## src/rtl/sc_lane_shifter_if.sv

```systemverilog
// Lane shifter bus: tick, enable, load and frog inputs; pattern, shift and hit outputs.
interface sc_lane_shifter_if #(
    parameter int unsigned W = 8
);
    logic         SC_LANE_TICK_In;
    logic         SC_LANE_HAB_In;
    logic         SC_LANE_LOAD_In;
    logic [W-1:0] SC_LANE_DATA_In;
    logic [W-1:0] SC_LANE_FROG_In;
    logic [W-1:0] SC_LANE_Out;
    logic         SC_LANE_SHIFT_Out;
    logic         SC_LANE_HIT_Out;

    modport master (
        output SC_LANE_TICK_In, SC_LANE_HAB_In, SC_LANE_LOAD_In,
               SC_LANE_DATA_In, SC_LANE_FROG_In,
        input  SC_LANE_Out, SC_LANE_SHIFT_Out, SC_LANE_HIT_Out
    );

    modport slave (
        input  SC_LANE_TICK_In, SC_LANE_HAB_In, SC_LANE_LOAD_In,
               SC_LANE_DATA_In, SC_LANE_FROG_In,
        output SC_LANE_Out, SC_LANE_SHIFT_Out, SC_LANE_HIT_Out
    );
endinterface

```

## src/rtl/sc_lane_shifter.sv

```systemverilog
// Traffic lane occupancy register: rotates one column every LANE_STEP_DIV velocity
// ticks and flags overlap with the frog column.
module sc_lane_shifter #(
    parameter int unsigned LANE_DATAWIDTH = 8,
    parameter bit          LANE_DIR_RIGHT = 1'b1,
    parameter int unsigned LANE_STEP_DIV  = 1
) (
    input  logic                SC_LANE_CLOCK_50,
    input  logic                SC_LANE_RESET_InLow,
    sc_lane_shifter_if.slave    bus
);
    localparam int unsigned W     = LANE_DATAWIDTH;
    localparam int unsigned DIV_W = (LANE_STEP_DIV > 1) ? $clog2(LANE_STEP_DIV) : 1;
    localparam logic [DIV_W-1:0] DIV_LAST = DIV_W'(LANE_STEP_DIV - 1);

    typedef enum logic [1:0] {
        ST_IDLE = 2'd0,
        ST_RUN  = 2'd1,
        ST_HOLD = 2'd2
    } state_t;

    state_t             state, state_next;
    logic [W-1:0]       pattern, pattern_next;
    logic [DIV_W-1:0]   divider, divider_next;
    logic               shift_q, shift_next;
    logic               hit_q, hit_next;
    logic [W-1:0]       pattern_rot_c;

    // Lossless one-column rotation in the configured direction
    always_comb begin
        if (LANE_DIR_RIGHT)
            pattern_rot_c = {pattern[W-2:0], pattern[W-1]};
        else
            pattern_rot_c = {pattern[0], pattern[W-1:1]};
    end

    always_ff @(posedge SC_LANE_CLOCK_50) begin
        if (!SC_LANE_RESET_InLow) begin
            state   <= ST_IDLE;
            pattern <= '0;
            divider <= '0;
            shift_q <= 1'b0;
            hit_q   <= 1'b0;
        end else begin
            state   <= state_next;
            pattern <= pattern_next;
            divider <= divider_next;
            shift_q <= shift_next;
            hit_q   <= hit_next;
        end
    end

    // Load overrides everything; enable is checked before the tick in RUN
    always_comb begin
        state_next   = state;
        pattern_next = pattern;
        divider_next = divider;
        shift_next   = 1'b0;

        if (bus.SC_LANE_LOAD_In) begin
            pattern_next = bus.SC_LANE_DATA_In;
            divider_next = '0;
            state_next   = bus.SC_LANE_HAB_In ? ST_RUN : ST_HOLD;
        end else begin
            case (state)
                ST_RUN: begin
                    if (!bus.SC_LANE_HAB_In) begin
                        state_next = ST_HOLD;
                    end else if (bus.SC_LANE_TICK_In) begin
                        if (divider == DIV_LAST) begin
                            divider_next = '0;
                            pattern_next = pattern_rot_c;
                            shift_next   = 1'b1;
                        end else begin
                            divider_next = divider + DIV_W'(1);
                        end
                    end
                end
                ST_HOLD: begin
                    if (bus.SC_LANE_HAB_In)
                        state_next = ST_RUN;
                end
                default: begin
                    state_next = state;
                end
            endcase
        end

        hit_next = |(pattern_next & bus.SC_LANE_FROG_In);
    end

    assign bus.SC_LANE_Out       = pattern;
    assign bus.SC_LANE_SHIFT_Out = shift_q;
    assign bus.SC_LANE_HIT_Out   = hit_q;
endmodule

```

## src/flat_wrapper.sv

```systemverilog
// flat-port wrapper written by rule: the top's interface ports become plain ports
module sc_lane_shifter_flat 
#(
    parameter int unsigned LANE_DATAWIDTH = 8,
    parameter bit          LANE_DIR_RIGHT = 1'b1,
    parameter int unsigned LANE_STEP_DIV  = 1
)
  (SC_LANE_CLOCK_50, SC_LANE_RESET_InLow, bus_SC_LANE_TICK_In, bus_SC_LANE_HAB_In, bus_SC_LANE_LOAD_In, bus_SC_LANE_DATA_In, bus_SC_LANE_FROG_In, bus_SC_LANE_Out, bus_SC_LANE_SHIFT_Out, bus_SC_LANE_HIT_Out);
  sc_lane_shifter_if #(.W(8)) bus_i ();
  input  logic SC_LANE_CLOCK_50;
  input  logic SC_LANE_RESET_InLow;
  input wire logic [$bits(bus_i.SC_LANE_TICK_In)-1:0] bus_SC_LANE_TICK_In;
  input wire logic [$bits(bus_i.SC_LANE_HAB_In)-1:0] bus_SC_LANE_HAB_In;
  input wire logic [$bits(bus_i.SC_LANE_LOAD_In)-1:0] bus_SC_LANE_LOAD_In;
  input wire logic [$bits(bus_i.SC_LANE_DATA_In)-1:0] bus_SC_LANE_DATA_In;
  input wire logic [$bits(bus_i.SC_LANE_FROG_In)-1:0] bus_SC_LANE_FROG_In;
  output wire logic [$bits(bus_i.SC_LANE_Out)-1:0] bus_SC_LANE_Out;
  output wire logic [$bits(bus_i.SC_LANE_SHIFT_Out)-1:0] bus_SC_LANE_SHIFT_Out;
  output wire logic [$bits(bus_i.SC_LANE_HIT_Out)-1:0] bus_SC_LANE_HIT_Out;
  assign bus_i.SC_LANE_TICK_In = bus_SC_LANE_TICK_In;
  assign bus_i.SC_LANE_HAB_In = bus_SC_LANE_HAB_In;
  assign bus_i.SC_LANE_LOAD_In = bus_SC_LANE_LOAD_In;
  assign bus_i.SC_LANE_DATA_In = bus_SC_LANE_DATA_In;
  assign bus_i.SC_LANE_FROG_In = bus_SC_LANE_FROG_In;
  assign bus_SC_LANE_Out = bus_i.SC_LANE_Out;
  assign bus_SC_LANE_SHIFT_Out = bus_i.SC_LANE_SHIFT_Out;
  assign bus_SC_LANE_HIT_Out = bus_i.SC_LANE_HIT_Out;
  sc_lane_shifter #(.LANE_DATAWIDTH(LANE_DATAWIDTH), .LANE_DIR_RIGHT(LANE_DIR_RIGHT), .LANE_STEP_DIV(LANE_STEP_DIV)) u_core (.SC_LANE_CLOCK_50(SC_LANE_CLOCK_50), .SC_LANE_RESET_InLow(SC_LANE_RESET_InLow), .bus(bus_i));
endmodule
```

## config.mk

```make
export PLATFORM = ihp-sg13g2
export DESIGN_NAME = sc_lane_shifter_flat
export DESIGN_NICKNAME = d
export VERILOG_FILES = /design/src/rtl/sc_lane_shifter_if.sv /design/src/rtl/sc_lane_shifter.sv /design/src/flat_wrapper.sv
export SDC_FILE = /design/constraint.sdc
export NUM_CORES = 1
export LEC_CHECK = 0
export ABC_AREA = 1
export CAP_MARGIN = 20
export CELL_PAD_IN_SITES_DETAIL_PLACEMENT = 0
export CELL_PAD_IN_SITES_GLOBAL_PLACEMENT = 1
export CORE_AREA = 22 22 85 88
export CTS_BUF_LIST = sg13g2_buf_4
export DETAILED_ROUTE_END_ITERATION = 12
export DIE_AREA = 0 0 107 110
export DONT_BUFFER_PORTS = 1
export PLACE_DENSITY_LB_ADDON = 0.1
export SYNTH_ARGS = -nofsm -noshare
export SYNTH_HDL_FRONTEND = slang
export SYNTH_SLANG_ARGS = --single-unit
```

## constraint.sdc

```tcl
create_clock -name SC_LANE_CLOCK_50 -period 1.3 [get_ports SC_LANE_CLOCK_50]
set_clock_uncertainty 0.2 [all_clocks]
set_input_delay 0.13 -clock SC_LANE_CLOCK_50 [delete_from_list [all_inputs] [get_ports SC_LANE_CLOCK_50]]
set_output_delay 0.13 -clock SC_LANE_CLOCK_50 [all_outputs]
set_load 0.02 [all_outputs]
```

## ihp-sg13g2_excerpts/config.mk

```make
# From ihp-sg13g2/config.mk (excerpt)
# A value set with ?= is a default, which the design's own settings replace.
export DONT_USE_CELLS += \
sg13g2_lgcp_1 \
sg13g2_sighold \
sg13g2_slgcp_1 \
sg13g2_dfrbp_2
export CORE_MARGIN ?= 17.5
export PLACE_DENSITY ?= 0.65
export MIN_ROUTING_LAYER    ?= Metal2
export MAX_ROUTING_LAYER    ?= Metal5
```

## ihp-sg13g2_excerpts/tech.lef

```lef
# From ihp-sg13g2/lef/sg13g2_tech.lef (excerpt)
LAYER Metal2
  TYPE ROUTING ;
  DIRECTION VERTICAL ;
  PITCH 0.48 ;
  WIDTH 0.20 ;
END Metal2
LAYER Metal3
  TYPE ROUTING ;
  DIRECTION HORIZONTAL ;
  PITCH 0.42 ;
  WIDTH 0.20 ;
END Metal3
LAYER Metal4
  TYPE ROUTING ;
  DIRECTION VERTICAL ;
  PITCH 0.48 ;
  WIDTH 0.20 ;
END Metal4
LAYER Metal5
  TYPE ROUTING ;
  DIRECTION HORIZONTAL ;
  PITCH 0.42 ;
  WIDTH 0.20 ;
END Metal5
# From ihp-sg13g2/lef/sg13g2_stdcell.lef (excerpt)
SITE CoreSite
  CLASS CORE ;
  SIZE 0.48 BY 3.78 ;
END CoreSite
```

## ihp-sg13g2_excerpts/setRC.tcl

```tcl
# From ihp-sg13g2/setRC.tcl (excerpt)
# kohm/um and pF/um, for estimates until the routed wires are extracted.
set_layer_rc -layer Metal2 -resistance 2.53519E-03 -capacitance 1.69121E-04
set_layer_rc -layer Metal3 -resistance 1.54329E-03 -capacitance 1.82832E-04
set_layer_rc -layer Metal4 -resistance 6.31424E-04 -capacitance 1.66454E-04
set_layer_rc -layer Metal5 -resistance 6.84051E-04 -capacitance 8.57431E-05
set_wire_rc -signal -resistance 2.07259E-03 -capacitance 1.73072E-04
set_wire_rc -clock -resistance 2.48603E-03 -capacitance 1.44812E-04
```

## ihp-sg13g2_excerpts/cells.lib

```liberty
/* An excerpt, not the whole library; the values are those that the flow read. It holds, for a
   selection of cell families, the type with the most instances after synthesis of run 1. Some cells
   of the worst setup path after synthesis of run 1 are included. Some of that path's arcs have
   their delay table, with only the index points near the path's slews and loads. Further tables are
   examples, with their first few index points only. Everything else is left out. */
/* ihp-sg13g2/lib/sg13g2_stdcell_typ_1p20V_25C.lib */
library (sg13g2_stdcell_typ_1p20V_25C) {
  delay_model : table_lookup;
  capacitive_load_unit (1,pf);
  leakage_power_unit : "1pW";
  time_unit : "1ns";
  voltage_unit : "1V";
  nom_temperature : 25;
  nom_voltage : 1.2;
  operating_conditions (sg13g2_stdcell_typ_1p20V_25C) {
    process : 1;
    temperature : 25;
    voltage : 1.2;
  }
  power_lut_template (POWER_7x7ds1) {
    variable_1 : input_transition_time;
    variable_2 : total_output_net_capacitance;
  }
  lu_table_template (TIMING_DELAY_7x7ds1) {
    variable_1 : input_net_transition;
    variable_2 : total_output_net_capacitance;
  }
  power_lut_template (passive_POWER_7x1ds1) {
    variable_1 : input_transition_time;
  }
  cell (sg13g2_a21oi_1) {
    area : 9.072;
    cell_leakage_power : 114.477;
    pin (Y) {
      direction : "output";
      function : "!((A1*A2)+B1)";
      max_capacitance : 0.3;
      timing () {
        related_pin : "A2";
        timing_sense : negative_unate;
        timing_type : combinational;
        cell_fall (TIMING_DELAY_7x7ds1) {
          index_1 ("0.0186, 0.0966");
          index_2 ("0.001, 0.0234");
          values ( \
            "0.0437264, 0.138243", \
            "0.0725252, 0.175583" \
          );
        }
      }
    }
    pin (A1) {
      direction : "input";
      capacitance : 0.00301392;
    }
    pin (A2) {
      direction : "input";
      capacitance : 0.00304949;
    }
    pin (B1) {
      direction : "input";
      capacitance : 0.00287829;
    }
  }
  cell (sg13g2_and3_1) {
    area : 12.7008;
    cell_leakage_power : 146.662;
    pin (X) {
      direction : "output";
      function : "(A*B*C)";
      max_capacitance : 0.3;
    }
    pin (A) {
      direction : "input";
      capacitance : 0.00253572;
    }
    pin (B) {
      direction : "input";
      capacitance : 0.00251441;
    }
    pin (C) {
      direction : "input";
      capacitance : 0.00252248;
    }
  }
  cell (sg13g2_buf_8) {
    area : 23.5872;
    pin (X) {
      direction : "output";
      function : "A";
      max_capacitance : 2.4;
      timing () {
        related_pin : "A";
        timing_sense : positive_unate;
        timing_type : combinational;
        cell_fall (TIMING_DELAY_7x7ds1) {
          index_1 ("0.0186, 0.0966");
          index_2 ("0.001, 0.1872, 0.312");
          values ( \
            "0.0630408, 0.128584, 0.164302", \
            "0.100198, 0.166951, 0.202729" \
          );
        }
      }
    }
    pin (A) {
      direction : "input";
      capacitance : 0.00856578;
    }
  }
  cell (sg13g2_dfrbpq_1) {
    area : 48.9888;
    cell_leakage_power : 510.516;
    pin (Q) {
      direction : "output";
      function : "IQ";
      max_capacitance : 0.3;
      timing () {
        related_pin : "CLK";
        timing_sense : non_unate;
        timing_type : rising_edge;
        cell_fall (TIMING_DELAY_7x7ds1) {
          index_1 ("0.0186, 0.0966");
          index_2 ("0.001, 0.0234");
          values ( \
            "0.154285, 0.209118", \
            "0.191894, 0.246853" \
          );
        }
      }
    }
    pin (CLK) {
      direction : "input";
      capacitance : 0.00276968;
      internal_power () {
        rise_power (passive_POWER_7x1ds1) {
          index_1 ("0.0186, 0.0966, 0.174");
          values ( \
            "0.0110468, 0.0106605, 0.0106869" \
          );
        }
      }
    }
    pin (D) {
      direction : "input";
      capacitance : 0.00141962;
    }
    pin (RESET_B) {
      direction : "input";
      capacitance : 0.00508666;
    }
    ff (IQ,IQN) {
      clear : "RESET_B'";
      clocked_on : "CLK";
      next_state : "D";
    }
  }
  cell (sg13g2_inv_4) {
    area : 10.8864;
    pin (Y) {
      direction : "output";
      function : "!(A)";
      max_capacitance : 1.2;
      timing () {
        related_pin : "A";
        timing_sense : negative_unate;
        timing_type : combinational;
        cell_rise (TIMING_DELAY_7x7ds1) {
          index_1 ("0.0186, 0.0966");
          index_2 ("0.001, 0.0936");
          values ( \
            "0.01671, 0.0844096", \
            "0.031066, 0.126824" \
          );
        }
      }
    }
    pin (A) {
      direction : "input";
      capacitance : 0.0112211;
    }
  }
  cell (sg13g2_nand2_2) {
    area : 10.8864;
    cell_leakage_power : 160.595;
    pin (Y) {
      direction : "output";
      function : "!(A*B)";
      max_capacitance : 0.6;
      internal_power () {
        related_pin : "B";
        rise_power (POWER_7x7ds1) {
          index_1 ("0.0186, 0.0966");
          index_2 ("0.001, 0.0468, 0.078");
          values ( \
            "0.0038376, 0.00416932, 0.00411242", \
            "0.00355756, 0.00389618, 0.0039378" \
          );
        }
      }
    }
    pin (A) {
      direction : "input";
      capacitance : 0.00559162;
    }
    pin (B) {
      direction : "input";
      capacitance : 0.00571313;
    }
  }
  cell (sg13g2_nand3_1) {
    area : 9.072;
    pin (Y) {
      direction : "output";
      function : "!(A*B*C)";
      max_capacitance : 0.3;
      timing () {
        related_pin : "A";
        timing_sense : negative_unate;
        timing_type : combinational;
        cell_rise (TIMING_DELAY_7x7ds1) {
          index_1 ("0.0186, 0.0966");
          index_2 ("0.001, 0.0234");
          values ( \
            "0.0256186, 0.0893872", \
            "0.0492942, 0.132368" \
          );
        }
      }
    }
    pin (A) {
      direction : "input";
      capacitance : 0.00287977;
    }
    pin (B) {
      direction : "input";
      capacitance : 0.00300949;
    }
    pin (C) {
      direction : "input";
      capacitance : 0.00297917;
    }
  }
  cell (sg13g2_nor2_1) {
    area : 7.2576;
    pin (Y) {
      direction : "output";
      function : "!(A+B)";
      max_capacitance : 0.3;
      timing () {
        related_pin : "A";
        timing_sense : negative_unate;
        timing_type : combinational;
        cell_rise (TIMING_DELAY_7x7ds1) {
          index_1 ("0.0186, 0.0966, 0.174");
          index_2 ("0.001, 0.0234, 0.039");
          values ( \
            "0.0419479, 0.172917, 0.262696", \
            "0.0656106, 0.20404, 0.294121", \
            "0.078468, 0.231196, 0.322426" \
          );
        }
      }
    }
    pin (A) {
      direction : "input";
      capacitance : 0.00304068;
    }
    pin (B) {
      direction : "input";
      capacitance : 0.00291906;
    }
  }
  cell (sg13g2_or2_1) {
    area : 9.072;
    pin (X) {
      direction : "output";
      function : "(A+B)";
      max_capacitance : 0.3;
      timing () {
        related_pin : "B";
        timing_sense : positive_unate;
        timing_type : combinational;
        cell_fall (TIMING_DELAY_7x7ds1) {
          index_1 ("0.0186, 0.0966");
          index_2 ("0.001, 0.0234");
          values ( \
            "0.0860163, 0.150795", \
            "0.117977, 0.183621" \
          );
        }
      }
    }
    pin (A) {
      direction : "input";
      capacitance : 0.00246875;
    }
    pin (B) {
      direction : "input";
      capacitance : 0.00229712;
    }
  }
}
```

# The excerpt's cells in the synthesized netlist of run 1
# cell n area_um2
set synth_cells_by_type {}
lappend synth_cells_by_type {nand2_2 18 196.0}
lappend synth_cells_by_type {dfrbpq_1 12 587.9}
lappend synth_cells_by_type {nand3_1 11 99.8}
lappend synth_cells_by_type {a21oi_1 10 90.7}
lappend synth_cells_by_type {and3_1 9 114.3}
lappend synth_cells_by_type {buf_8 2 47.2}
lappend synth_cells_by_type {nor2_1 2 14.5}
lappend synth_cells_by_type {inv_4 1 10.9}
lappend synth_cells_by_type {or2_1 1 9.1}
lappend synth_cells_by_type {{types not in the excerpt (8)} 23 186.9}
lappend synth_cells_by_type {{all cells} 89 1357.2}

# Slew, load and delay along the worst setup path after synthesis of run 1
# Ideal clock, no wire load.
dict set report synth_path_start {
  path_kind {reg-to-reg}
  launch_clk_at_ns 0.0000
}
# cell arc edges input_transition_ns fanout output_load_pF arc_delay_ns
set synth_arcs {}
lappend synth_arcs {dfrbpq_1 CLK->Q rise->fall 0.0000 3 0.0168 0.1840}
lappend synth_arcs {inv_4 A->Y fall->rise 0.0599 1 0.0057 0.0285}
lappend synth_arcs {nand2_2 A->Y rise->fall 0.0212 4 0.0136 0.0563}
lappend synth_arcs {or2_1 B->X fall->fall 0.0541 1 0.0084 0.1222}
lappend synth_arcs {buf_8 A->X fall->fall 0.0441 9 0.0468 0.0914}
lappend synth_arcs {nand2_2 A->Y fall->rise 0.0337 1 0.0060 0.0317}
lappend synth_arcs {nand2_2 B->Y rise->fall 0.0400 2 0.0054 0.0500}
lappend synth_arcs {nand3_1 A->Y fall->rise 0.0335 1 0.0031 0.0364}
lappend synth_arcs {nand2_1 B->Y rise->fall 0.0378 1 0.0031 0.0500}
lappend synth_arcs {nor2_1 A->Y fall->rise 0.0336 1 0.0031 0.0589}
lappend synth_arcs {a21oi_1 A2->Y rise->fall 0.0469 1 0.0014 0.0561}
dict set report synth_capture {
  t_arrival_ns 0.7654
  required_time_ns 0.9770
  path_slack_ns 0.2115
}

==> impl_metrics.json, run 1 <==
{
  "status": "complete, but fails checks",
  "violations": "hold timing",
  "yosysWarnings": 1,
  "cp_num_buf_inv": 2,
  "die_area_um2": 11800,
  "grt_pass1_vias": 673,
  "final_max_slew_viol_count": 0,
  "setup_viol": 0,
  "clock.fmax_ghz": 0.831,
  "hpwl_um": 2300,
  "insertion_delay_ps": 170,
  "cp-end-kind": "register",
  "die_w_um": 107,
  "drtIter0Drc": 36,
  "finalSetupTns_ps": 0,
  "nets": 143,
  "syn_to_final_growth_pct": 26.9,
  "coreArea_um2": 4040,
  "grt_antenna_before_repair": 0,
  "wl_per_cell_um": 25.9,
  "grt_max_degree": 11,
  "rows": 17,
  "cp-start-kind": "input pin",
  "max_stage_delay_ps": 380,
  "clk_pin_slew_ps": 40,
  "required_ps": 1160,
  "drv_fanout": 0,
  "grt_pass1_wl_um": 4590,
  "die_h_um": 110,
  "drt-total-wl_um": 3110,
  "power_density_nw_per_um2": 479,
  "crit_family": "buffers and inverters",
  "layout_common_cells": "nand2_2 (18), dlygate4sd3_1 (15), tiehi (12)",
  "slew_headroom_pct": 92.1,
  "period_minus_slack_ps": 1200,
  "final_common_cell": "nand2_2",
  "cts_setup_buffers": 0,
  "cts_tree": "built",
  "path_cells": "dlygate4sd3_1 > buf_2 > a21oi_1 > nand2_2 > nand3_1 > nand2_1 > nor2_2 > a21oi_1",
  "fill_cells": 267,
  "slowest_stage": "dlygate4sd3_1",
  "netlist_top_cells_area": "dfrbpq_1 (43%), nand2_2 (14%), and3_1 (8.4%)",
  "vias_per_cell": 5.32,
  "grtUsageTotal_pct": 3.79,
  "drc": 0,
  "h-tree-depth": 1,
  "drtAntennaViolNets": 0,
  "layout-drive-gt1-share_pct": 24.2,
  "synth_seq_area_share_pct": 43.3,
  "syn-cell-area_um2": 1360,
  "io_buffers": 0,
  "cts.sinks": 12,
  "crit_type": "in -> reg",
  "cts-buffers-inserted": 3,
  "vias": 638,
  "cts_buffer_depth": 2,
  "taps": 0,
  "hold_viol_final": 1,
  "holdWs_ps": -9.25,
  "synth_cell_types": 17,
  "hold_path_class": "in -> reg",
  "ioPinCount": 31,
  "leakage_nw": 152,
  "gr-total-overflow": 0,
  "synth_top_area_share_pct": 43.3,
  "syn_area_per_cell_um2": 15.2,
  "synth_cells": 89,
  "cpMostUsedCell": "a21oi_1",
  "rsz0062_at_grt": "false",
  "dr.pass1.iters": 4,
  "initial_core_util_pct": 33.6,
  "cts_root_buf": "buf_4",
  "yosys.area.top_type": "dfrbpq_1",
  "cap_violations": 0,
  "ys_ff_latch": 12,
  "crit_fanout": 9,
  "diodes": 0,
  "gp_congestion": 0.510,
  "power_mw": 0.825,
  "period_share_pct": 92.5,
  "ir_worst_vdd_mv": 6.40,
  "cp.arrival_ps": 1060,
  "tightest_slew_ps": 198
}
[metal layers]
layer,GRT usage [%],wire [um],vias up
Metal1,-,-,358
Metal2,9.31,1640,268
Metal3,6.18,1430,12
Metal4,0,36,0
Metal5,0,0,-
[cell usage after synthesis, drive strengths merged]
| master | count |
|---|---|
| buf | 3 |
| nand2b | 8 |
| nand2 | 22 |
| or2 | 1 |
| nor2b | 1 |
| nand3 | 11 |
| tiehi | 1 |
| a21oi | 10 |
| inv | 6 |
| dfrbpq | 12 |
| and3 | 9 |
| nor2 | 3 |
| nor3 | 2 |
[worst register-to-register path, stage delays in order (launching register included)]
cell and delay (ps):
dfrbpq_2 200, inv_4 30, nand2_2 60, or2_1 120, buf_2 100, nand2_2 40, nand2_2 60, nand3_1 50
nand2_1 70, nor2_2 70, a21oi_1 60
[cell families (layout without fill, tap and decap cells)]
family                 Yosys count  in the layout  share of synthesized area (%)
and+or+nand+nor                 57             57                           42.5
buffers and inverters            9             29                           6.95
AOI/OAI and AO/OA               10             10                           6.68
DFF                             12             12                           43.3
other                            1             12                          0.535
[timing repair]
action,in CTS,in global routing
hold endpoints to repair,12,0
setup endpoints to repair,0,2
hold buffers,16,0
gates resized for setup,0,5
[layout make-up]
class	instances	area [um2]	area share [%]
clock buffer	3	43.5	2.53
tie	12	87.1	5.06
timing repair buffer	20	292	17.0
sequential	12	590	34.2
inverter	6	38.1	2.21
multi-input combinational	67	671	39.0
[per-stage QoR]
stage          area, um2  hold slack, ps  cells  setup WS [ps]  util (%)
3_5_place_dp        1400            11.2    100           96.7      34.8
6_report            1720           -9.25    120           97.2      42.6
5_1_grt             1720            15.3    120           8.64      42.6
2_1_floorplan       1440            25.5    100            212         -
4_1_cts             1710            6.03    119           43.5      42.3
3_3_place_gp        1400            14.3    100           94.3      34.8
[registers in the layout, summed over array words and instances (netlist names)]
name / cells
u_core.state: 2
u_core.bus.SC_LANE_Out: 8
u_core.bus.SC_LANE_SHIFT_Out: 1
u_core.bus.SC_LANE_HIT_Out: 1
[path summary, 6_finish.rpt]
check	start	to	slack (ps)	depth (start not counted)
max	bus_SC_LANE_LOAD_In	u_core.bus.SC_LANE_HIT_Out	100	8
min	bus_SC_LANE_FROG_In[1]	u_core.bus.SC_LANE_HIT_Out	-9	4
max reg2reg	u_core.state[1]	u_core.bus.SC_LANE_HIT_Out	120	10
min reg2reg	u_core.state[1]	u_core.state[1]	140	2
[power breakdown]
| part | switching (mW) | internal, mW | total (mW) |
|---|---|---|---|
| sequential | 0.0244 | 0.525 | 0.550 |
| clock | 0.0778 | 0.0850 | 0.163 |
| combinational | 0.0512 | 0.0609 | 0.112 |
| total | 0.153 | 0.671 | 0.825 |
No activity file was read; power rests on OpenSTA's default activity.
==> run 2: changes to the inputs <==
clock period = 1.29 ns   (was 1.3 ns; I/O delays follow)
==> run 2 against run 1 <==
Critical path depth unchanged. Setup slack gained 6.2 ps. Sequential power grew 0.7%. The run now ends clean. Non-clock buffer count is 1 higher. Register-to-register slack got worse by 20 ps. Critical path type unchanged. Via count down 2.0%. Count of clock-buffer cells in the layout did not move.
==> impl_metrics.json, run 2 (synthesis results as in run 1) <==
{
  "hpwl_um": 2240,
  "cap_violations": 0,
  "taps": 0,
  "ir_worst_vdd_mv": 2.51,
  "grt_pass1_vias": 662,
  "cts_root_buf": "buf_4",
  "path_cells": "dlygate4sd3_1 > buf_4 > a21oi_1 > nand2_2 > nand3_1 > nand2_1 > nor2_2 > a21oi_1",
  "insertion_delay_ps": 170,
  "hold_viol_final": 0,
  "vias_per_cell": 5.17,
  "syn_to_final_growth_pct": 30.5,
  "die_h_um": 110,
  "finalSetupTns_ps": 0,
  "cts_tree": "built",
  "largest_register_ffs": 8,
  "drtAntennaViolNets": 0,
  "io_buffers": 0,
  "cp-start-kind": "input pin",
  "dp.cells": 100,
  "period_share_pct": 92.0,
  "grtUsageTotal_pct": 3.78,
  "cp-startpoint": "bus_SC_LANE_LOAD_In",
  "leakage_nw": 151,
  "ff2ff_setup_slack_ps": 100,
  "ioPinCount": 31,
  "dp_slack_ps": 66.1,
  "crit_fanout": 9,
  "hold_path_class": "in -> reg",
  "fill_cells": 265,
  "gp_congestion": 0.506,
  "coreArea_um2": 4040,
  "required_ps": 1150,
  "h-tree-depth": 1,
  "tightest_slew_ps": 172,
  "timing.rr.start": "u_core.state[1]",
  "gr-total-overflow": 0,
  "crit_type": "in -> reg",
  "cpMostUsedCell": "a21oi_1",
  "drtIter0Drc": 16,
  "rows": 17,
  "crit_end": "u_core.bus.SC_LANE_HIT_Out",
  "drv_fanout": 0,
  "clk_pin_slew_ps": 40,
  "clock.fmax_ghz": 0.843,
  "grt_antenna_before_repair": 0,
  "holdWs_ps": 5.55,
  "regToRegEndpoint": "u_core.bus.SC_LANE_HIT_Out",
  "layout-drive-gt1-share_pct": 28.1,
  "diodes": 0,
  "setup_slack_ps": 103,
  "rsz0062_at_grt": "false",
  "grt_pass1_wl_um": 4620,
  "slowest_stage": "dlygate4sd3_1",
  "max_stage_delay_ps": 390,
  "cts-buffers-inserted": 3,
  "ff2ff_path_depth": 10,
  "power_density_nw_per_um2": 472,
  "dr.pass1.iters": 3,
  "die_w_um": 107,
  "period_minus_slack_ps": 1190,
  "setup_viol": 0,
  "grt_max_degree": 11,
  "nets": 144,
  "hp-start": "bus_SC_LANE_LOAD_In",
  "layout_common_cells": "nand2_2 (19), dlygate4sd3_1 (15), tiehi (12)",
  "cp.arrival_ps": 1040,
  "vias": 625,
  "status": "finished, final reports clean",
  "cts.sinks": 12,
  "slew_headroom_pct": 93.1,
  "utilization_pct": 43.8,
  "die_area_um2": 11800,
  "cp-end-kind": "register",
  "cts_buffer_depth": 2,
  "drt-total-wl_um": 2990,
  "initial_core_util_pct": 33.6,
  "final_cells": 121,
  "final_max_slew_viol_count": 0,
  "wl_per_cell_um": 24.7,
  "final_common_cell": "nand2_2",
  "drc": 0
}
run 2: changes by cell type in the layout (fill, tap and decap cells not counted), sizes merged:
cell / before / now
buf: 8 / 9
run 2: cell type report:
cell class                 count  area (um2)  share of cell area, %
timing repair buffer          21         321                   18.1
sequential                    12         590                   33.3
tie                           12        87.1                   4.92
inverter                       6        38.1                   2.15
clock buffer                   3        43.5                   2.46
multi-input combinational     67         691                   39.0
run 2: worst min-delay path by stage:
| stage | end | slack, ps | cells after the start |
|---|---|---|---|
| detailed placement | u_core.bus.SC_LANE_SHIFT_Out | 7 | 1 |
| global route | u_core.state[0] | 30 | 3 |
| global placement | u_core.bus.SC_LANE_SHIFT_Out | 8 | 1 |
| CTS | u_core.state[0] | 3 | 3 |
| floorplan | u_core.bus.SC_LANE_Out[0] | 20 | 1 |
| finish | u_core.state[0] | 6 | 3 |
run 2: metal layers:
layer / track usage (%) / wire, um
Metal3: 5.99 / 1410
Metal5: 0 / 0
Metal2: 9.52 / 1580
Metal4: 0 / 10
run 2: stage by stage:
step / instance area [um2] / total power [mW]
2_1_floorplan: 1440 / 0.628
3_3_place_gp: 1400 / 0.636
3_5_place_dp: 1400 / 0.637
4_1_cts: 1690 / 0.837
5_1_grt: 1770 / 0.875
6_report: 1770 / 0.836
run 2: repair_timing:
item | CTS | global route
hold buffers | 15 | 0
hold endpoints to repair | 12 | 0
setup buffers | 0 | 1
gates resized for setup | 0 | 10
endpoints found under the setup margin | 0 | 1
run 2: critical path: cells and delay by family:
kind                   cells  cell delay (ps)
and+or+nand+nor            4              240
buffers and inverters      2              510
AOI/OAI and AO/OA          2              150
run 2: where the power goes:
group	internal [mW]	switching, mW
Clock	0.0856	0.0781
Sequential	0.529	0.0251
Combinational	0.0645	0.0531
Total	0.679	0.156
==> run 3: changes to the inputs <==
GPL_TIMING_DRIVEN = 0   (was unset)
==> run 3 against run 2 <==
The run now ends with hold timing unresolved. First-iteration DRC count grew 94%. Hold slack lost 16 ps. Non-clock buffer count decreased by 1. Cell count decreased by 0.83%. Wire length down 4.2%. Critical endpoint unchanged. Largest cell class unchanged.
==> impl_metrics.json, run 3 (synthesis results as in run 1) <==
{
  "status": "complete, but fails checks",
  "violations": "hold timing",
  "coreArea_um2": 4040,
  "crit_fanout": 7,
  "cts.sinks": 12,
  "taps": 0,
  "vias": 590,
  "cts_tree": "built",
  "cp-start-kind": "register",
  "die_h_um": 110,
  "grt_max_degree": 11,
  "clk_pin_slew_ps": 40,
  "io_buffers": 0,
  "slew_headroom_pct": 92.7,
  "clock.fmax_ghz": 0.836,
  "fill_cells": 268,
  "diodes": 0,
  "die_area_um2": 11800,
  "required_ps": 1140,
  "die_w_um": 107,
  "cts_root_buf": "buf_4",
  "cp-end-kind": "register",
  "largest_register_ffs": 8,
  "period_minus_slack_ps": 1200,
  "drtAntennaViolNets": 0,
  "tightest_slew_ps": 183,
  "grt_pass1_wl_um": 4350,
  "layout-drive-gt1-share_pct": 30.0,
  "syn_to_final_growth_pct": 28.7,
  "power_mw": 0.837,
  "final_max_slew_viol_count": 0,
  "grt_pass1_vias": 683,
  "ioPinCount": 31,
  "drc": 0,
  "dr.pass1.iters": 2,
  "initial_core_util_pct": 33.6,
  "gr-total-overflow": 0,
  "drtIter0Drc": 31,
  "crit_type": "reg -> reg",
  "h-tree-depth": 1,
  "drt-total-wl_um": 2870,
  "period_share_pct": 92.7,
  "final_common_cell": "nand2_2",
  "cap_violations": 0,
  "cts-buffers-inserted": 3,
  "gp_congestion": 0.514,
  "leakage_nw": 151,
  "drv_fanout": 0,
  "hpwl_um": 2270,
  "dp_slack_ps": -135,
  "vias_per_cell": 4.92,
  "power_density_nw_per_um2": 479,
  "holdWs_ps": -10.5,
  "setup_viol": 0,
  "grtUsageTotal_pct": 3.57,
  "insertion_delay_ps": 170,
  "rows": 17,
  "grt_antenna_before_repair": 0,
  "hold_path_class": "in -> reg",
  "ir_worst_vdd_mv": 3.95,
  "setup_slack_ps": 94.5,
  "layout_common_cells": "nand2_2 (18), tiehi (12), nand3_1 (11), dfrbpq_1 (11), dlygate4sd3_1 (10)",
  "nets": 143,
  "cp.arrival_ps": 1050,
  "cts_buffer_depth": 2,
  "wl_per_cell_um": 23.9,
  "hold_viol_final": 1
}
-- run 3: cell count changes in the layout (fill, tap and decap cells not counted), sizes merged --
cell         delta
buf             +4
dlygate4sd3     -5
-- run 3: final cells by class --
cell class	instances	area, um2	area share [%]
multi-input combinational	67	702	40.2
sequential	12	590	33.7
timing repair buffer	18	254	14.5
tie	12	87.1	4.98
clock buffer	3	43.5	2.49
inverter	6	38.1	2.18
buffer	2	32.7	1.87
-- run 3: stage by stage --
step	hold WS [ps]	setup TNS (ps)	instance area [um2]	instances	util, %
floorplan	24.5	0	1440	100	-
CTS	0.265	0	1680	116	41.5
global route	9.93	-2.25	1750	120	43.2
finish	-10.5	0	1750	120	43.2
global placement	30.3	0	1440	100	35.6
detailed placement	30.2	-135	1450	102	35.9
-- run 3: worst max-delay path, cell delays in order (launching register included) --
cell      delay, ps
dfrbpq_2        200
inv_4            30
nand2_2          60
buf_1            90
nor2_2           70
buf_8            90
a21oi_2          60
nand2_2          50
nand3_1          80
nand2_1          50
nor2_2           50
a21oi_2          60
-- run 3: where the power goes --
part	internal [mW]	switching (mW)	total [mW]
Clock	0.0857	0.0802	0.166
Combinational	0.0612	0.0543	0.115
Sequential	0.529	0.0266	0.556
Total	0.676	0.161	0.837
-- run 3: path summary, 6_finish.rpt --
check | startpoint | endpoint | slack (ps) | depth (start not counted)
max | u_core.state[1] | u_core.bus.SC_LANE_HIT_Out | 90 | 11
min | bus_SC_LANE_FROG_In[7] | u_core.bus.SC_LANE_HIT_Out | -10 | 4
max reg2reg | u_core.state[1] | u_core.bus.SC_LANE_HIT_Out | 90 | 11
min reg2reg | u_core.state[1] | u_core.state[1] | 220 | 3
-- run 3: layer usage --
layer / global-route usage [%] / wire (um) / vias up
Metal3: 6.05 / 1340 / 2
Metal4: 0 / 2 / 0
Metal2: 8.46 / 1530 / 233
Metal5: 0 / 0 / -
Metal1: - / - / 355
-- run 3: what timing repair did --
action / 4_1_cts / 5_1_grt
hold buffers: 10 / 0
resized for setup: 4 / 7
setup buffers: 1 / 4
endpoints found under the setup margin: 1 / 1
pin swaps: 1 / 6
hold endpoints to repair: 12 / 0
